$ cat config.mk
export PLATFORM = asap7
export DESIGN_NAME = approx_rc_adder_pipe
export DESIGN_NICKNAME = d
export VERILOG_FILES = /design/src/rtl/approx_adder_pkg.sv /design/src/rtl/approx_rc_adder_pipe_seg.sv /design/src/rtl/approx_rc_adder_pipe.sv
export SDC_FILE = /design/constraint.sdc
export NUM_CORES = 1
export LEC_CHECK = 0
export CELL_PAD_IN_SITES_DETAIL_PLACEMENT = 1
export CELL_PAD_IN_SITES_GLOBAL_PLACEMENT = 2
export CORE_UTILIZATION = 45
export CORNER = BC
export DETAILED_ROUTE_END_ITERATION = 10
export DONT_BUFFER_PORTS = 1
export PLACE_DENSITY_LB_ADDON = 0.15
export SLEW_MARGIN = 10
export SYNTH_ARGS = -nofsm -noshare
export SYNTH_HDL_FRONTEND = slang
export SYNTH_SLANG_ARGS = --single-unit
$ cat constraint.sdc
# times in ps, capacitances in fF
create_clock -name clk -period 1660 [get_ports clk]
set_input_delay 83 -clock clk [delete_from_list [all_inputs] [get_ports clk]]
set_output_delay 83 -clock clk [all_outputs]
set_load 3 [all_outputs]
$ cat src/rtl/approx_adder_pkg.sv
// Shared widths and mode encoding for the pipelined approximate adder.
// Imported by the segment adder and the pipeline top.
package approx_adder_pkg;

  localparam logic MODE_EXACT  = 1'b0;
  localparam logic MODE_APPROX = 1'b1;

  function automatic int res_w(input int w);
    return w + 1;
  endfunction

  function automatic int err_w(input int w);
    return w + 2;
  endfunction

  function automatic int seg_w(input int w, input int s);
    return (w + s - 1) / s;
  endfunction

endpackage

$ cat src/rtl/approx_rc_adder_pipe_seg.sv
// Combinational segment of the ripple chain; each cell picks approximate
// or full-adder behaviour from its absolute bit position and the mode.
module approx_seg_adder
  import approx_adder_pkg::*;
#(
  parameter int SEG_W       = 8,
  parameter int SEG_LSB     = 0,
  parameter int APPROX_BITS = 10
) (
  input  logic [SEG_W-1:0] a,
  input  logic [SEG_W-1:0] b,
  input  logic             cin,
  input  logic             mode,
  output logic [SEG_W-1:0] sum,
  output logic             cout
);

  logic [SEG_W:0] cy;

  always_comb begin
    cy    = '0;
    sum   = '0;
    cy[0] = cin;
    for (int i = 0; i < SEG_W; i++) begin
      if (mode == MODE_APPROX && (SEG_LSB + i) < APPROX_BITS) begin
        sum[i]   = a[i];
        cy[i+1]  = b[i];
      end else begin
        sum[i]   = a[i] ^ b[i] ^ cy[i];
        cy[i+1]  = (a[i] & b[i]) | (cy[i] & (a[i] ^ b[i]));
      end
    end
  end

  assign cout = cy[SEG_W];

endmodule

$ cat src/rtl/approx_rc_adder_pipe.sv
// Pipelined approximate ripple-carry adder with exact reference path
// and handshake-gated error statistics.
module approx_rc_adder_pipe
  import approx_adder_pkg::*;
#(
  parameter int WIDTH       = 16,
  parameter int APPROX_BITS = 10,
  parameter int STAGES      = 2,
  parameter int ACC_W       = 48
) (
  input  logic                      clk,
  input  logic                      rst_n,
  input  logic                      in_valid,
  output logic                      in_ready,
  input  logic [WIDTH-1:0]          in_a,
  input  logic [WIDTH-1:0]          in_b,
  input  logic                      in_mode,
  output logic                      out_valid,
  input  logic                      out_ready,
  output logic [res_w(WIDTH)-1:0]   out_sum,
  output logic [res_w(WIDTH)-1:0]   out_exact,
  output logic [err_w(WIDTH)-1:0]   out_err,
  input  logic                      stat_clr,
  output logic [31:0]               stat_cnt,
  output logic [ACC_W-1:0]          stat_sqerr,
  output logic [res_w(WIDTH)-1:0]   stat_maxabs
);

  localparam int RW  = res_w(WIDTH);
  localparam int EW  = err_w(WIDTH);
  localparam int SEG = seg_w(WIDTH, STAGES);
  localparam int SQW = 2 * RW;
  localparam int MW  = ((ACC_W > SQW) ? ACC_W : SQW) + 1;

  localparam logic [WIDTH-1:0] ONES     = '1;
  localparam logic [ACC_W-1:0] ACC_ONES = '1;

  // x carries {a upper, approx sum lower}, y carries {b upper, exact sum lower}
  logic [STAGES:0][WIDTH-1:0] x_q, y_q;
  logic [STAGES:1][WIDTH-1:0] x_n, y_n;
  logic [STAGES:0]            v_q;
  logic [STAGES-1:0]          m_q;
  logic [STAGES:1]            c_q, ec_q, c_n, ec_n;
  logic                       adv;

  assign in_ready = !out_valid | out_ready;
  assign adv      = in_ready;

  for (genvar s = 1; s <= STAGES; s++) begin : g_st
    localparam int LO = ((s - 1) * SEG < WIDTH) ? (s - 1) * SEG : WIDTH;
    localparam int HI = (LO + SEG < WIDTH) ? LO + SEG : WIDTH;
    localparam int SW = HI - LO;

    logic cin, ecin;

    if (s == 1) begin : g_c0
      assign cin  = 1'b0;
      assign ecin = 1'b0;
    end else begin : g_cn
      assign cin  = c_q[s-1];
      assign ecin = ec_q[s-1];
    end

    if (SW == 0) begin : g_pass
      assign x_n[s]  = x_q[s-1];
      assign y_n[s]  = y_q[s-1];
      assign c_n[s]  = cin;
      assign ec_n[s] = ecin;
    end else begin : g_seg
      localparam logic [WIDTH-1:0] MASK = (ONES >> (WIDTH - SW)) << LO;

      logic [SW-1:0] sa, sb, ss;
      logic [SW:0]   ex;

      assign sa = x_q[s-1][LO +: SW];
      assign sb = y_q[s-1][LO +: SW];

      approx_seg_adder #(
        .SEG_W       (SW),
        .SEG_LSB     (LO),
        .APPROX_BITS (APPROX_BITS)
      ) u_seg (
        .a    (sa),
        .b    (sb),
        .cin  (cin),
        .mode (m_q[s-1]),
        .sum  (ss),
        .cout (c_n[s])
      );

      assign ex      = {1'b0, sa} + {1'b0, sb} + (SW+1)'(ecin);
      assign ec_n[s] = ex[SW];
      assign x_n[s]  = (x_q[s-1] & ~MASK) | (WIDTH'(ss) << LO);
      assign y_n[s]  = (y_q[s-1] & ~MASK) | (WIDTH'(ex[SW-1:0]) << LO);
    end
  end

  always_ff @(posedge clk) begin
    if (!rst_n) begin
      x_q  <= '0;
      y_q  <= '0;
      v_q  <= '0;
      m_q  <= '0;
      c_q  <= '0;
      ec_q <= '0;
    end else if (adv) begin
      x_q[0] <= in_a;
      y_q[0] <= in_b;
      v_q[0] <= in_valid;
      m_q[0] <= in_mode;
      for (int s = 1; s <= STAGES; s++) begin
        x_q[s]  <= x_n[s];
        y_q[s]  <= y_n[s];
        c_q[s]  <= c_n[s];
        ec_q[s] <= ec_n[s];
        v_q[s]  <= v_q[s-1];
      end
      for (int s = 1; s < STAGES; s++) begin
        m_q[s] <= m_q[s-1];
      end
    end
  end

  assign out_valid = v_q[STAGES];
  assign out_sum   = {c_q[STAGES], x_q[STAGES]};
  assign out_exact = {ec_q[STAGES], y_q[STAGES]};
  assign out_err   = {1'b0, out_sum} - {1'b0, out_exact};

  logic              hs;
  logic [RW-1:0]     abs_err;
  logic [SQW-1:0]    sq;
  logic [31:0]       cnt_b;
  logic [ACC_W-1:0]  sq_b, sq_nx;
  logic [RW-1:0]     max_b;
  logic [MW-1:0]     tot;

  assign hs      = out_valid & out_ready;
  assign abs_err = out_err[EW-1] ? RW'(~out_err + 1'b1) : RW'(out_err);
  assign sq      = SQW'(abs_err) * SQW'(abs_err);

  // a clear in the same cycle as a handshake restarts from this result
  assign cnt_b = stat_clr ? '0 : stat_cnt;
  assign sq_b  = stat_clr ? '0 : stat_sqerr;
  assign max_b = stat_clr ? '0 : stat_maxabs;
  assign tot   = MW'(sq_b) + MW'(sq);
  assign sq_nx = (tot > MW'(ACC_ONES)) ? ACC_ONES : tot[ACC_W-1:0];

  always_ff @(posedge clk) begin
    if (!rst_n) begin
      stat_cnt    <= '0;
      stat_sqerr  <= '0;
      stat_maxabs <= '0;
    end else if (hs) begin
      stat_cnt    <= (&cnt_b) ? cnt_b : cnt_b + 32'd1;
      stat_sqerr  <= sq_nx;
      stat_maxabs <= (abs_err > max_b) ? abs_err : max_b;
    end else if (stat_clr) begin
      stat_cnt    <= '0;
      stat_sqerr  <= '0;
      stat_maxabs <= '0;
    end
  end

endmodule

; After elaboration in Yosys (flattened, before gate mapping)
; Index checks and enable logic that the tools add are counted.
[classes]
reduce_logical = 2
multipliers = 1
n_mux = 30
n_lt_le_gt_ge = 2
n_addsub = 7
bitwise = 84
[ops]
columns = op, n
row1 = 2-to-1 mux 48 bit, 3
row2 = 2-to-1 mux 32 bit, 3
row3 = 2-to-1 mux 17 bit, 4
row4 = adder 48 x 34 -> 49 bit, 1
row5 = "greater-than comparator 49 x 48 -> 1 bit, second input constant", 1
row6 = multiplier 17 x 17 -> 34 bit, 1
row7 = "adder 32 x 1 -> 32 bit, second input constant", 1
row8 = bitwise AND 1 bit, 32
row9 = bitwise OR 16 x 8 -> 16 bit, 2
row10 = bitwise OR 8 x 16 -> 16 bit, 2
row11 = AND reduction 32 bit, 1
row12 = bitwise XOR 1 bit, 31
row13 = 2-to-1 mux 1 bit, 20
row14 = adder 8 x 8 -> 9 bit, 2
row15 = subtractor 17 x 17 -> 18 bit, 1
row16 = "adder 17 x 1 -> 17 bit, second input constant", 1
row17 = greater-than comparator 17 bit, 1
row18 = NOT 17 bit, 1
row19 = bitwise OR 1 bit, 16
row20 = adder 9 x 1 -> 9 bit, 1
row21 = logical NOT 1 bit, 1
[word_totals]
reg_bits = 202
inputBits = 38
wordCells = 139

; Depth between registers and ports, before layout
[depth]
word_depth = 23
depth_mapped = 40
mapped_depth_nobuf = 37

; Modules after synthesis
; A second synthesis with hierarchy kept.
[hier_totals]
hier_cells = 2651
hier_area_um2 = 317.202
[modules_own_cells]
columns = module, seq_area_each_um2, area_per_inst_um2, cells_each, n_inst
row1 = approx_rc_adder_pipe, 58.903, 308.571, 2577, 1
row2 = approx_seg_adder at g_st[1].g_seg.u_seg, 0.000, 5.482, 44, 1
row3 = approx_seg_adder at g_st[2].g_seg.u_seg, 0.000, 3.149, 30, 1

; Worst setup path before layout
; No wires, ideal clock.
[synth_path]
path_type = register -> register
startpoint = register y_q, in the netlist out_exact[0]
endpoint = register stat_sqerr[37]
setup_ps = 9.5
path_stages_with_launch = 39
setup_slack_ps = 662.5
synth_period_minus_slack_ps = 997.5
n_path_buf = 3
t_arrival_ps = 988.0
cell_sequence = DFFHQNx1 INVx1 AND2x2 FAx1 XNOR2x2 XNOR2x2 AND2x2 AND3x1 AND5x1 AO21x1 AND5x1 OAI21x1 BUFx2 NAND2x1 BUFx2 AND2x2 FAx1 FAx1 [3 not listed] INVx1 FAx1 INVx1 FAx1 OR2x2 MAJx2 OR3x1 OA211x2 OA21x2 OA21x2 OA222x2 OA21x2 OA31x2 OA21x2 OR2x2 BUFx6f OR3x1 AO32x1
[synth_between]
elab_chain_len = 9
[synth_rtl]
columns = item, line_no
row1 = "start, declared", approx_rc_adder_pipe.sv:39  ; logic [STAGES:0][WIDTH-1:0] x_q, y_q;
row2 = "start signal, assigned by index", approx_rc_adder_pipe.sv:113  ; y_q[s] <= y_n[s];
row3 = subtractor 17 x 17 -> 18 bit (*), approx_rc_adder_pipe.sv:127  ; assign out_err = {1'b0, out_sum} - {1'b0, out_exact};
row4 = NOT 17 bit, approx_rc_adder_pipe.sv:138  ; assign abs_err = out_err[EW-1] ? RW'(~out_err + 1'b1) : RW'(out_err);
row5 = adder 17 x 1 -> 17 bit, approx_rc_adder_pipe.sv:138
row6 = 2-to-1 mux 17 bit (*), approx_rc_adder_pipe.sv:138
row7 = multiplier 17 x 17 -> 34 bit (*), approx_rc_adder_pipe.sv:139  ; assign sq = SQW'(abs_err) * SQW'(abs_err);
row8 = adder 48 x 34 -> 49 bit (*), approx_rc_adder_pipe.sv:145  ; assign tot = MW'(sq_b) + MW'(sq);
row9 = greater-than comparator 49 x 48 -> 1 bit, approx_rc_adder_pipe.sv:146  ; assign sq_nx = (tot > MW'(ACC_ONES)) ? ACC_ONES : tot[ACC_W-1:0];
row10 = 2-to-1 mux 48 bit (*), approx_rc_adder_pipe.sv:146
row11 = 2-to-1 mux 48 bit (*), approx_rc_adder_pipe.sv:153  ; end else if (hs) begin
row12 = "end signal, assigned", approx_rc_adder_pipe.sv:155  ; stat_sqerr <= sq_nx;
row13 = "end, declared", approx_rc_adder_pipe.sv:25  ; output logic [ACC_W-1:0] stat_sqerr,
; Every way passes the cells marked *; elsewhere a longest branch is shown, timed or not.
; A chain may end at the register's enable or synchronous reset.

; Final worst setup path
[layout_path]
startpoint = register y_q, in the netlist out_exact[1]
endpoint = register stat_sqerr[16]
[layout_between]
elab_cells_between_ends = 9
[layout_rtl]
columns = item, line_no
row1 = subtractor 17 x 17 -> 18 bit (*), approx_rc_adder_pipe.sv:127
row2 = named net out_err[17], approx_rc_adder_pipe.sv:22  ; output logic [err_w(WIDTH)-1:0] out_err,
row3 = 2-to-1 mux 17 bit (*), approx_rc_adder_pipe.sv:138
row4 = multiplier 17 x 17 -> 34 bit (*), approx_rc_adder_pipe.sv:139
row5 = adder 48 x 34 -> 49 bit (*), approx_rc_adder_pipe.sv:145
row6 = greater-than comparator 49 x 48 -> 1 bit, approx_rc_adder_pipe.sv:146
row7 = 2-to-1 mux 48 bit (*), approx_rc_adder_pipe.sv:146
row8 = 2-to-1 mux 48 bit (*), approx_rc_adder_pipe.sv:153
; Mark *: on every way through the listed nets, which the timed path passes. The rest lies on a longest branch.

==> flow_metrics.env <==
export IMPL_status="complete, but fails checks"
export IMPL_violations="max-slew violations"
export IMPL_synth_cells=2601
export IMPL_crit_path_end_kind="flip-flop"
export IMPL_clk_insertion_delay_late_ps=69
export IMPL_first_pass_iters=5
export IMPL_viasPerCell=7.588
export IMPL_drc=0
export IMPL_holdWs_ps=21.58
export IMPL_dieArea_um2=794.5
export IMPL_drive_above_1_share_pct=40.98
export IMPL_cts_hold_buffers=0
export IMPL_cts_root_buf="BUFx8"
export IMPL_hold_path_class="input pin to flip-flop"
export IMPL_hpwl_um=5666
export IMPL_ant_nets=0
export IMPL_r2r_slack_ps=510
export IMPL_busiest_layer="M3"
export IMPL_die_x_um=28.19
export IMPL_worst_slew_pin_slew_ps=419.3
export IMPL_use_m3_pct=23.96
export IMPL_ys_seq_area_share_pct=19.09
export IMPL_drt_initial_drc_count=473
export IMPL_async_flop_share_pct=0
export IMPL_synth_area_top_cells="DFFHQNx1, FAx1, XNOR2x2"
export IMPL_slew_viol_final=48
export IMPL_final_util_pct=46.30
export IMPL_yosys_area_top_type="DFFHQNx1"
export IMPL_grt_pass1_wl_um=11210
export IMPL_syn_area_um2=308.6
export IMPL_nets=2716
export IMPL_area_growth_pct=1.644
export IMPL_required_ps=1714
export IMPL_start_util_pct=45.55
export IMPL_path_class="flip-flop to flip-flop"
export IMPL_startpoint="out_exact[1]"
export IMPL_gp_congestion=0.5660
export IMPL_critPathArrivalTime_ps=1204
export IMPL_setup_viol=0
export IMPL_ctsResizeCount=0
export IMPL_grt_pass1_vias=20290
export IMPL_ys_ff_latch=202
export IMPL_wirelength_um=7283
export IMPL_die_y_um=28.19
export IMPL_postCtsSetupBuffers=0
export IMPL_grt_usage_pct=10.92
export IMPL_core_region_area_um2=677.4
export IMPL_rows=96
export IMPL_synth_top_area_share_pct=19.09
export IMPL_routedWlPerCell_um=2.646
export IMPL_fin_tns_setup_ps=0
export IMPL_max_freq_mhz=869.3
export IMPL_rsz0062_at_grt="no"
export IMPL_cp_slowest_cell="FAx1"
export IMPL_clk_pin_slew_ps=16
export IMPL_worst_setup_path_start_kind="flip-flop"
export IMPL_yosys_warnings=1
export IMPL_via_count=20880
export IMPL_cts_sinks=202
export IMPL_ioPinCount=189
export IMPL_r2r_end="stat_sqerr[16]"
export IMPL_max_slew_margin_rel_pct=-31.03
export IMPL_synth_flop_cell="DFFHQNx1"
export IMPL_cp_common_cell="FAx1"
export IMPL_ff2ff_path_depth=35
export IMPL_ys_top_cells_by_count="INVx1, XNOR2x2, DFFHQNx1"
export IMPL_final_hold_violation_count=0
export IMPL_reg2reg_from="out_exact[1]"
export IMPL_finClkSkew_ps=8.091
export IMPL_synth_most_common_cell="INVx1"
export IMPL_use_m2_pct=23.77
export IMPL_timing_final_crit_share_pct=69.30
export IMPL_crit_path_end="stat_sqerr[16]"
export IMPL_syn_nets=2814
export IMPL_period_needed_ps=1150
export IMPL_use_m4_pct=2.880
export IMPL_port_buffers=0
export IMPL_htreeDepth=1
export IMPL_cts_buffer_depth=3
export IMPL_cts_tree="done"
export IMPL_slowest_delay_ps=62
export IMPL_numCtsBuffers=15
export IMPL_ys_types=48
export IMPL_crit_fanout=26
export IMPL_grt_max_degree=190
export IMPL_gr_total_overflow=0
export IMPL_drv_cap=0
export IMPL_syn_avg_cell_area_um2=0.1186
export IMPL_diodes=0
critical path, delay by kind of cell (launching register included):
family / cells / cell delay (ps)
AND/OR/NAND/NOR: 7 / 228
flip-flops: 1 / 48
adder cells (fa/ha/maj): 7 / 309
buffers and inverters: 6 / 138
AO/OA/AOI/OAI: 15 / 375
cell families after synthesis:
family,after synthesis,synth area share [%]
adders and majority gates,276,15.87
DFF,202,19.09
xor gates and xnor gates,297,15.44
AOI/OAI and AO/OA,481,17.75
buffers and inverters,579,9.473
and+or+nand+nor,766,22.38
flip-flops by register name, indices dropped and copies added, names as in the netlist:
signal         flops
c_q                2
ec_q               2
g_st.g_seg.sa     16
g_st.g_seg.sb     16
m_q                2
out_exact         16
out_sum           16
stat_cnt          32
stat_maxabs       17
stat_sqerr        48
v_q                3
x_q               16
y_q               16
routing by layer:
metal / routed length, um / up-vias
M7: 0 / -
M4: 518 / 152
M5: 242 / 0
M2: 2762 / 12160
M1: - / 7808
M3: 3759 / 765
M6: 0 / 0
final cells by class:
class | count | area (um2)
fillers | 4531 | 363.8
repair buffers | 6 | 0.5249
multi-input cells | 1820 | 220.5
well taps | 241 | 7.028
clock inverters | 5 | 1.268
clock buffers | 20 | 5.147
flip-flops and latches | 202 | 58.90
inverters | 458 | 20.28
cells in the final DEF (no fill, tap or decap), types with 85 or more instances in the layout:
cell type,synthesis,final
FAx1,175,175
OA211x2,135,135
XNOR2x2,214,214
NOR2x1,117,116
MAJx2,101,101
AND2x2,190,190
DFFHQNx1,202,202
NAND2x1,172,172
INVx1,447,446
OA21x2,151,151
OR2x2,85,85
through the flow:
step                      cells  setup WS [ps]  cell area, um2
after global routing       2752          460.3           313.7
final                      2752          509.7           313.7
after detailed placement   2727          519.5           307.3
after global placement     2727          542.4           307.3
after CTS                  2752          513.5           313.7
after floorplan            2601          662.5           308.6
worst min path at each step:
stage,startpoint,end,slack (ps),cells past startpoint
6_report,in_a[14],x_q[14],22,1
3_3_place_gp,v_q[1],v_q[2],47,2
3_5_place_dp,v_q[1],v_q[2],47,2
5_1_grt,in_a[8],x_q[8],16,1
4_1_cts,in_a[8],x_q[8],16,1
2_1_floorplan,v_q[1],v_q[2],45,2
Power is left out: the tool's default activity adds up to more than one toggle a clock period on the data nets, which glitch-free logic cannot reach.
